[config.mk]
export PLATFORM = ihp-sg13g2
export DESIGN_NAME = io_slot_bridge
export DESIGN_NICKNAME = d
export VERILOG_FILES = /design/src/rtl/io_pkg.sv /design/src/rtl/io_irq_ctrl.sv /design/src/rtl/io_slot_bridge.sv
export SDC_FILE = /design/constraint.sdc
export NUM_CORES = 1
export LEC_CHECK = 0
export BUFFER_PORTS_ARGS = -buffer_cell sg13g2_buf_2
export CAP_MARGIN = 20
export CORE_AREA = 20 20 418 421
export CTS_CLUSTER_SIZE = 5
export DETAILED_ROUTE_END_ITERATION = 8
export DIE_AREA = 0 0 438 441
export GPL_ROUTABILITY_DRIVEN = 1
export HOLD_SLACK_MARGIN = 0.02
export PLACE_DENSITY = 0.3
export SLEW_MARGIN = 10
export SYNTH_ARGS = -nofsm -noshare
export SYNTH_HDL_FRONTEND = slang
export SYNTH_SLANG_ARGS = --single-unit
[constraint.sdc]
create_clock -name clk_i -period 2.7 [get_ports clk_i]
set_input_delay 0.54 -clock clk_i [delete_from_list [all_inputs] [get_ports clk_i]]
set_output_delay 0.54 -clock clk_i [all_outputs]
set_load 0.05 [all_outputs]
[src/rtl/io_pkg.sv]
// Shared definitions for the I/O slot bridge.
// Holds the bridge FSM state type, the interrupt-controller register offsets,
// the read data returned on errored accesses and bus-address field helpers.
package io_pkg;

  typedef enum logic [1:0] {StIdle, StAccess, StWait, StDone} io_state_e;

  // Register offsets inside the interrupt-controller slot.
  localparam int unsigned IrqStatusReg = 0;
  localparam int unsigned IrqMaskReg   = 1;
  localparam int unsigned IrqRawReg    = 2;

  // Read data returned by errored or timed-out accesses.
  localparam logic [63:0] ErrRdData = '0;

  // Byte-address bits [1:0] are ignored; the register field starts at bit 2.
  localparam int unsigned RegLsb = 2;

  function automatic int unsigned slot_lsb(input int unsigned reg_w);
    return RegLsb + reg_w;
  endfunction

  // One extra index is always reserved so the top index is never a real slot.
  function automatic int unsigned slot_w(input int unsigned num_slots);
    return $clog2(num_slots + 1);
  endfunction

endpackage

[src/rtl/io_irq_ctrl.sv]
// Interrupt controller living at the reserved top slot index of io_slot_bridge.
// Registers: IRQ_STATUS (RO, slot_irq & mask), IRQ_MASK (RW), IRQ_RAW (RO).
// Other offsets read 0 and ignore writes.
// Ports:
//   clk_i, rst_ni      clock, async active-low reset
//   slot_irq_i         level interrupts from the slots
//   wr_en_i            one-cycle write strobe for the addressed register
//   reg_addr_i         register offset
//   wr_data_i          write data
//   rd_data_o          combinational read data for reg_addr_i
//   irq_o              registered OR of the unmasked interrupts
module io_irq_ctrl
  import io_pkg::*;
#(
  parameter int unsigned NUM_SLOTS = 16,
  parameter int unsigned REG_W     = 5,
  parameter int unsigned DATA_W    = 32
) (
  input  logic                 clk_i,
  input  logic                 rst_ni,
  input  logic [NUM_SLOTS-1:0] slot_irq_i,
  input  logic                 wr_en_i,
  input  logic [REG_W-1:0]     reg_addr_i,
  input  logic [DATA_W-1:0]    wr_data_i,
  output logic [DATA_W-1:0]    rd_data_o,
  output logic                 irq_o
);

  logic [NUM_SLOTS-1:0] mask_q, mask_d;
  logic                 irq_q, irq_d;
  logic [NUM_SLOTS-1:0] status;

  // Only the low NUM_SLOTS bits of the write data reach the mask.
  logic unused_wdata;
  assign unused_wdata = ^wr_data_i;

  assign status = slot_irq_i & mask_q;

  always_comb begin
    mask_d = mask_q;
    if (wr_en_i && (reg_addr_i == REG_W'(IrqMaskReg))) begin
      mask_d = NUM_SLOTS'(wr_data_i);
    end
    irq_d = |status;
  end

  always_comb begin
    rd_data_o = '0;
    case (reg_addr_i)
      REG_W'(IrqStatusReg): rd_data_o = DATA_W'(status);
      REG_W'(IrqMaskReg):   rd_data_o = DATA_W'(mask_q);
      REG_W'(IrqRawReg):    rd_data_o = DATA_W'(slot_irq_i);
      default:              rd_data_o = '0;
    endcase
  end

  always_ff @(posedge clk_i or negedge rst_ni) begin
    if (!rst_ni) begin
      mask_q <= '0;
      irq_q  <= 1'b0;
    end else begin
      mask_q <= mask_d;
      irq_q  <= irq_d;
    end
  end

  assign irq_o = irq_q;

endmodule

[src/rtl/io_slot_bridge.sv]
// Handshaked MMIO bridge decoding CPU bus accesses into NUM_SLOTS peripheral slots.
// Each access strobes the addressed slot for one cycle, waits for its slot_ready (bounded
// by TIMEOUT_CYCLES, 0 = no timeout) and returns a one-cycle bus_ready with bus_err.
// Optional feature macro: IO_IRQ_EN maps the top slot index onto an interrupt controller
// and drives irq; without it irq is 0 and that index errors like any unmapped slot.
// Ports:
//   clk_i, rst_ni                      clock, async active-low reset
//   bus_cs_i/bus_wr_i/bus_rd_i         request qualifiers (wr wins when both set)
//   bus_addr_i, bus_wr_data_i          byte address and write data
//   bus_rd_data_o, bus_ready_o, bus_err_o  completion (data held until next completion)
//   slot_cs_o/slot_rd_o/slot_wr_o      one-hot, one-cycle strobes
//   slot_reg_addr_o, slot_wr_data_o    latched address/data broadcast to all slots
//   slot_rd_data_i, slot_ready_i       per-slot response
//   slot_irq_i, irq_o                  slot interrupts and aggregated interrupt
module io_slot_bridge
  import io_pkg::*;
#(
  parameter int unsigned NUM_SLOTS      = 16,
  parameter int unsigned REG_W          = 5,
  parameter int unsigned DATA_W         = 32,
  parameter int unsigned TIMEOUT_CYCLES = 255
) (
  input  logic                          clk_i,
  input  logic                          rst_ni,
  input  logic                          bus_cs_i,
  input  logic                          bus_wr_i,
  input  logic                          bus_rd_i,
  input  logic [31:0]                   bus_addr_i,
  input  logic [DATA_W-1:0]             bus_wr_data_i,
  output logic [DATA_W-1:0]             bus_rd_data_o,
  output logic                          bus_ready_o,
  output logic                          bus_err_o,
  output logic [NUM_SLOTS-1:0]          slot_cs_o,
  output logic [NUM_SLOTS-1:0]          slot_rd_o,
  output logic [NUM_SLOTS-1:0]          slot_wr_o,
  output logic [NUM_SLOTS*REG_W-1:0]    slot_reg_addr_o,
  output logic [NUM_SLOTS*DATA_W-1:0]   slot_wr_data_o,
  input  logic [NUM_SLOTS*DATA_W-1:0]   slot_rd_data_i,
  input  logic [NUM_SLOTS-1:0]          slot_ready_i,
  input  logic [NUM_SLOTS-1:0]          slot_irq_i,
  output logic                          irq_o
);

  localparam int unsigned SLOT_W  = slot_w(NUM_SLOTS);
  localparam int unsigned SlotLsb = slot_lsb(REG_W);
  localparam int unsigned SlotMsb = SlotLsb + SLOT_W - 1;
  localparam int unsigned CntW    = $clog2(TIMEOUT_CYCLES + 2);
  localparam logic [CntW-1:0] TimeoutCnt = CntW'(TIMEOUT_CYCLES);

  io_state_e           state_q, state_d;
  logic [SLOT_W-1:0]   slot_q, slot_d;
  logic [REG_W-1:0]    reg_q, reg_d;
  logic [DATA_W-1:0]   wdata_q, wdata_d;
  logic                wr_q, wr_d;
  logic [CntW-1:0]     cnt_q, cnt_d;
  logic                err_q, err_d;
  logic [DATA_W-1:0]   rdata_q, rdata_d;

  logic [NUM_SLOTS-1:0] slot_oh;
  logic                 slot_hit;
  logic                 ready_sel;
  logic [DATA_W-1:0]    rd_sel;
  logic                 is_ctrl;
  logic [DATA_W-1:0]    ctrl_rdata;
  logic                 req;
  logic                 strobe;

  logic unused_addr;
  assign unused_addr = ^{bus_addr_i[31:SlotMsb+1], bus_addr_i[1:0]};

  assign req = bus_cs_i & (bus_rd_i | bus_wr_i);

  // Indices >= NUM_SLOTS decode to an all-zero vector, so they never strobe or
  // see a ready.
  always_comb begin
    slot_oh = '0;
    for (int unsigned i = 0; i < NUM_SLOTS; i++) begin
      if (slot_q == SLOT_W'(i)) slot_oh[i] = 1'b1;
    end
  end

  assign slot_hit  = |slot_oh;
  assign ready_sel = |(slot_ready_i & slot_oh);

  always_comb begin
    rd_sel = '0;
    for (int unsigned i = 0; i < NUM_SLOTS; i++) begin
      rd_sel = rd_sel | (slot_rd_data_i[i*DATA_W +: DATA_W] & {DATA_W{slot_oh[i]}});
    end
  end

  always_comb begin
    state_d = state_q;
    slot_d  = slot_q;
    reg_d   = reg_q;
    wdata_d = wdata_q;
    wr_d    = wr_q;
    cnt_d   = cnt_q;
    err_d   = err_q;
    rdata_d = rdata_q;
    unique case (state_q)
      StIdle: begin
        if (req) begin
          slot_d  = bus_addr_i[SlotMsb:SlotLsb];
          reg_d   = bus_addr_i[SlotLsb-1:RegLsb];
          wdata_d = bus_wr_data_i;
          wr_d    = bus_wr_i;
          err_d   = 1'b0;
          cnt_d   = '0;
          state_d = StAccess;
        end
      end
      StAccess: begin
        cnt_d = CntW'(1);
        if (is_ctrl) begin
          rdata_d = wr_q ? '0 : ctrl_rdata;
          state_d = StDone;
        end else if (!slot_hit) begin
          err_d   = 1'b1;
          rdata_d = DATA_W'(ErrRdData);
          state_d = StDone;
        end else if (ready_sel) begin
          rdata_d = wr_q ? '0 : rd_sel;
          state_d = StDone;
        end else begin
          state_d = StWait;
        end
      end
      StWait: begin
        // A ready arriving on the timeout cycle still completes cleanly.
        if (ready_sel) begin
          rdata_d = wr_q ? '0 : rd_sel;
          state_d = StDone;
        end else if (TIMEOUT_CYCLES != 0) begin
          if (cnt_q == TimeoutCnt) begin
            err_d   = 1'b1;
            rdata_d = DATA_W'(ErrRdData);
            state_d = StDone;
          end else begin
            cnt_d = cnt_q + CntW'(1);
          end
        end
      end
      StDone: begin
        state_d = StIdle;
      end
      default: state_d = StIdle;
    endcase
  end

  always_ff @(posedge clk_i or negedge rst_ni) begin
    if (!rst_ni) begin
      state_q <= StIdle;
      slot_q  <= '0;
      reg_q   <= '0;
      wdata_q <= '0;
      wr_q    <= 1'b0;
      cnt_q   <= '0;
      err_q   <= 1'b0;
      rdata_q <= '0;
    end else begin
      state_q <= state_d;
      slot_q  <= slot_d;
      reg_q   <= reg_d;
      wdata_q <= wdata_d;
      wr_q    <= wr_d;
      cnt_q   <= cnt_d;
      err_q   <= err_d;
      rdata_q <= rdata_d;
    end
  end

  assign strobe = (state_q == StAccess);

  assign slot_cs_o       = strobe ? slot_oh : '0;
  assign slot_rd_o       = (strobe && !wr_q) ? slot_oh : '0;
  assign slot_wr_o       = (strobe && wr_q) ? slot_oh : '0;
  assign slot_reg_addr_o = {NUM_SLOTS{reg_q}};
  assign slot_wr_data_o  = {NUM_SLOTS{wdata_q}};

  assign bus_ready_o   = (state_q == StDone);
  assign bus_err_o     = bus_ready_o & err_q;
  assign bus_rd_data_o = rdata_q;

`ifdef IO_IRQ_EN
  localparam logic [SLOT_W-1:0] CtrlSlot = '1;

  assign is_ctrl = (slot_q == CtrlSlot);

  io_irq_ctrl #(
    .NUM_SLOTS (NUM_SLOTS),
    .REG_W     (REG_W),
    .DATA_W    (DATA_W)
  ) u_irq_ctrl (
    .clk_i      (clk_i),
    .rst_ni     (rst_ni),
    .slot_irq_i (slot_irq_i),
    .wr_en_i    (strobe && is_ctrl && wr_q),
    .reg_addr_i (reg_q),
    .wr_data_i  (wdata_q),
    .rd_data_o  (ctrl_rdata),
    .irq_o      (irq_o)
  );
`else
  logic unused_irq;
  assign unused_irq = ^slot_irq_i;
  assign is_ctrl    = 1'b0;
  assign ctrl_rdata = '0;
  assign irq_o      = 1'b0;
`endif

endmodule

==> results.md <==
* Clock transition at path regs at 30 ps
* Initial antenna violation count at 5
* Chip height at 441 µm
* Max Slew Vio Count at 0
* Vias in the first global route at 13800
* Clock network fraction of design power at 7.2%
* Violated checks: fanout limit
* Startpoint of the tightest hold check path: bus_rd_data_o[21]
* Worst path setup slack after routing at 82.5 ps
* Quantity of gates resized following cts at 0
* Post-CTS Hold Fix Bufs at 0
* Worst max-slew margin expressed relative to the limit at 73.1%
* Number of nets in the layout at 2932
* Layout overhead on the synthesized area at 54.9%
* Peak supply drop at 0.0180 V
* Slowest CP cell: sg13g2_nor2_1
* Clock tree from TritonCTS: built
* Minimum clock period at 2620 ps
* Post-route core utilization at 16.4%
* Internal at 7.14 mW
* Total via count after detailed routing at 13300
* Wire length per cell after detailed routing at 60.4 µm
* Worst reg2reg path depth at 9
* CORE AREA at 158000 µm²
* Post-CTS setup buffer count at 0
* Final standard cell area without fillers at 25900 µm²
* Top Ports at 1288
* Result of the run: finished, violations left
* Worst path cell trace: buf_2 -> buf_1 -> nor2_1 -> nand2_1 -> nor2_1 -> and2_1 -> buf_2
* Most common cell after layout, fill and taps aside: sg13g2_buf_2
* Part of the power in combinational logic at 78.9%
* Worst setup slack after placement at 325 ps
* Iteration-0 DRC count of the detailed router at 919
* Overall global routing resource usage at 8.99%
* Number of buffers inserted during clock tree synthesis at 17
* Slew at the pin closest to its max-slew limit at 675 ps
* Worst stage delay on the critical path at 380 ps
* Endpoint, Worst Hold: bus_rd_data_o[21]
* Number of sinks handled by clock tree synthesis at 87
* Synthesized cell area at 16700 µm²
* Footprint of the multi-input gates at 7400 µm²
* Cell chosen for the clock root: sg13g2_buf_16
* Global-route wire length before repair at 173000 µm
* Count of unique library cells instantiated by Yosys at 31
* Number of buffers between clock root and the deepest sink at 2
* First-pass iteration count of the detailed router at 5
* Data required time of the critical path at 2160 ps
* Antenna-violating nets left at 0
* Psw at 12.8 mW
* Setup repair after global routing missed its margin: no
* Initial standard-cell utilization of the core at 10.6%
* Sum of net half-perimeters after detailed placement at 127000 µm
* Final GP Congestion at 0.659
* Endpoint of the worst-slack reg-to-reg timing path: bus_rd_data_o[17]
* Post-route fraction of the period consumed by the critical path at 96.9%
* Placement Cell Area at 25000 µm²
* Switching part of the total power at 64.2%
* Share of synthesized area occupied by flip-flops and latches at 25.5%
* Part of the power in registers at 13.9%
* Reg-to-reg slack, setup at 360 ps
* Startpoint of the most critical register-to-register path: slot_q[3]
* Number of setup violations in the final report at 0
* Fraction of layout instances using a drive strength above 1 at 56.2%
* Max-cap viol count at 0
* Row count at 105
* Data arrival time of the critical path at 2080 ps
* Inserted tap cell count at 0
* Final-layout setup total negative slack at 0 ps
* Final Skew at 9.42 ps
* Tightest Hold Check Type: reg2reg
* Peak clock frequency supported by timing at 0.382 GHz
* Commonest cells after routing, fill and taps aside: sg13g2_buf_2 (1272), sg13g2_a22oi_1 (221), sg13g2_buf_1 (209), sg13g2_dfrbpq_1 (87), sg13g2_o21ai_1 (78)
* Instance count along the most critical hold path at 2
* Critical path start-end classification: reg2out
* Final-layout fill cell count at 11900
* Endpoint type of the worst setup path: primary output
* Maximum fanout count along the critical path at 8
* Sequential standard cell area at 4260 µm²
* Maximum number of pins on one net before global-route repair at 17
* Number of max-fanout violations in the final report at 2
* Horiz. Die Dim at 438 µm
* Post-synth top flop: sg13g2_dfrbpq_1
* Aggregate global routing overflow at 0
* Leak pwr at 8330 nW
* Crit start category: flop
* Syn_area_per_cell at 11.5 µm²
* Post-Syn Instances at 1458
* Number of synthesis warnings at 1
* Post-synthesis register bit count at 87
* Final Hold Viols at 0
* Via density at 5.72
* Final WL at 141000 µm
* Pwr Density at 772 nW/µm²
* Post-route DRC violation count at 0
* Worst-Skew Late Latency at 240 ps
* DIE AREA at 193000 µm²
* Number of H-tree levels at 4
* Net Count, Synth at 2071
* Port-buffer cells at 1248
worst max-delay path, delay by kind of cell (launching register included):
kind                   cells  cell delay [ps]
buffers and inverters      3              410
DFF                        1              230
and+or+nand+nor            4             1200
cell families after synthesis:
logic type,after synthesis,synth area share (%)
multiplexers,61,6.75
other,1,0.0435
AND/OR/NAND/NOR,300,16.2
buffers and inverters,666,30.2
flip-flops,87,25.5
AO/OA/AOI/OAI,343,21.3
metrics by stage:
step / power (mW) / hold slack, ps / std cells
6_report: 20.0 / 285 / 2327
5_1_grt: 21.0 / 304 / 2326
4_1_cts: 20.2 / 285 / 2326
3_5_place_dp: 18.7 / 276 / 2300
3_3_place_gp: 18.8 / 274 / 2300
2_1_floorplan: 14.4 / 261 / 1458
final cells by class:
type | count | share of cell area [%]
clock inverter | 9 | 0.189
tie | 1 | 0.0281
antenna | 1 | 0.0210
multi-input combinational | 704 | 28.6
clock buffer | 17 | 2.98
inverter | 15 | 0.316
sequential | 87 | 16.5
timing repair buffer | 1493 | 51.4
power groups by stage:
| stage | combinational (mW) | sequential, mW | clock, mW |
|---|---|---|---|
| global placement | 16.0 | 2.78 | 0 |
| global route | 16.5 | 2.84 | 1.56 |
| floorplan | 10.9 | 3.48 | 0 |
| CTS | 15.9 | 2.78 | 1.50 |
| finish | 15.8 | 2.77 | 1.45 |
| detailed placement | 15.9 | 2.80 | 0 |
registers in the layout, summed over array words and instances (netlist names):
register	cells
bus_rd_data_o	32
wdata_q	32
cnt_q	9
reg_q	5
slot_q	5
state_q	2
err_q	1
wr_q	1
cell usage after synthesis, types with 6 or more instances:
master	count	share of area [%]
sg13g2_buf_1	623	27
sg13g2_a22oi_1	221	14
sg13g2_dfrbpq_1	87	26
sg13g2_o21ai_1	78	4.2
sg13g2_nand2_1	73	3.2
sg13g2_mux2_1	60	6.5
sg13g2_nand4_1	56	3.7
sg13g2_nor2_1	46	2.0
sg13g2_a21oi_1	32	1.7
sg13g2_and2_1	32	1.7
sg13g2_nor3_1	28	1.5
sg13g2_nand3_1	23	1.3
sg13g2_inv_1	15	0.49
sg13g2_buf_2	12	0.65
sg13g2_buf_8	10	1.4
sg13g2_nand2b_1	10	0.54
sg13g2_a21o_1	7	0.53
sg13g2_nor2b_1	7	0.38
sg13g2_buf_4	6	0.52
how the worst max path moves through the flow:
stage               cells after the start           endpoint       from  slack [ps]
detailed placement                     10  bus_rd_data_o[27]  slot_q[2]         320
global route                            7       slot_wr_o[4]  slot_q[3]          20
global placement                       10  bus_rd_data_o[27]  slot_q[2]         320
CTS                                     7       slot_wr_o[4]  slot_q[3]          80
floorplan                               7       slot_wr_o[1]  slot_q[0]         710
finish                                  7       slot_wr_o[4]  slot_q[3]          80
routing by layer:
metal | wire length [µm] | GRT usage [%] | up-vias
Metal5 | 267 | 0 | -
Metal4 | 3270 | 0.0385 | 26
Metal3 | 69400 | 16.1 | 402
Metal2 | 67700 | 20.1 | 6496
Metal1 | - | - | 6390
No activity file was read; power rests on OpenSTA's default activity.
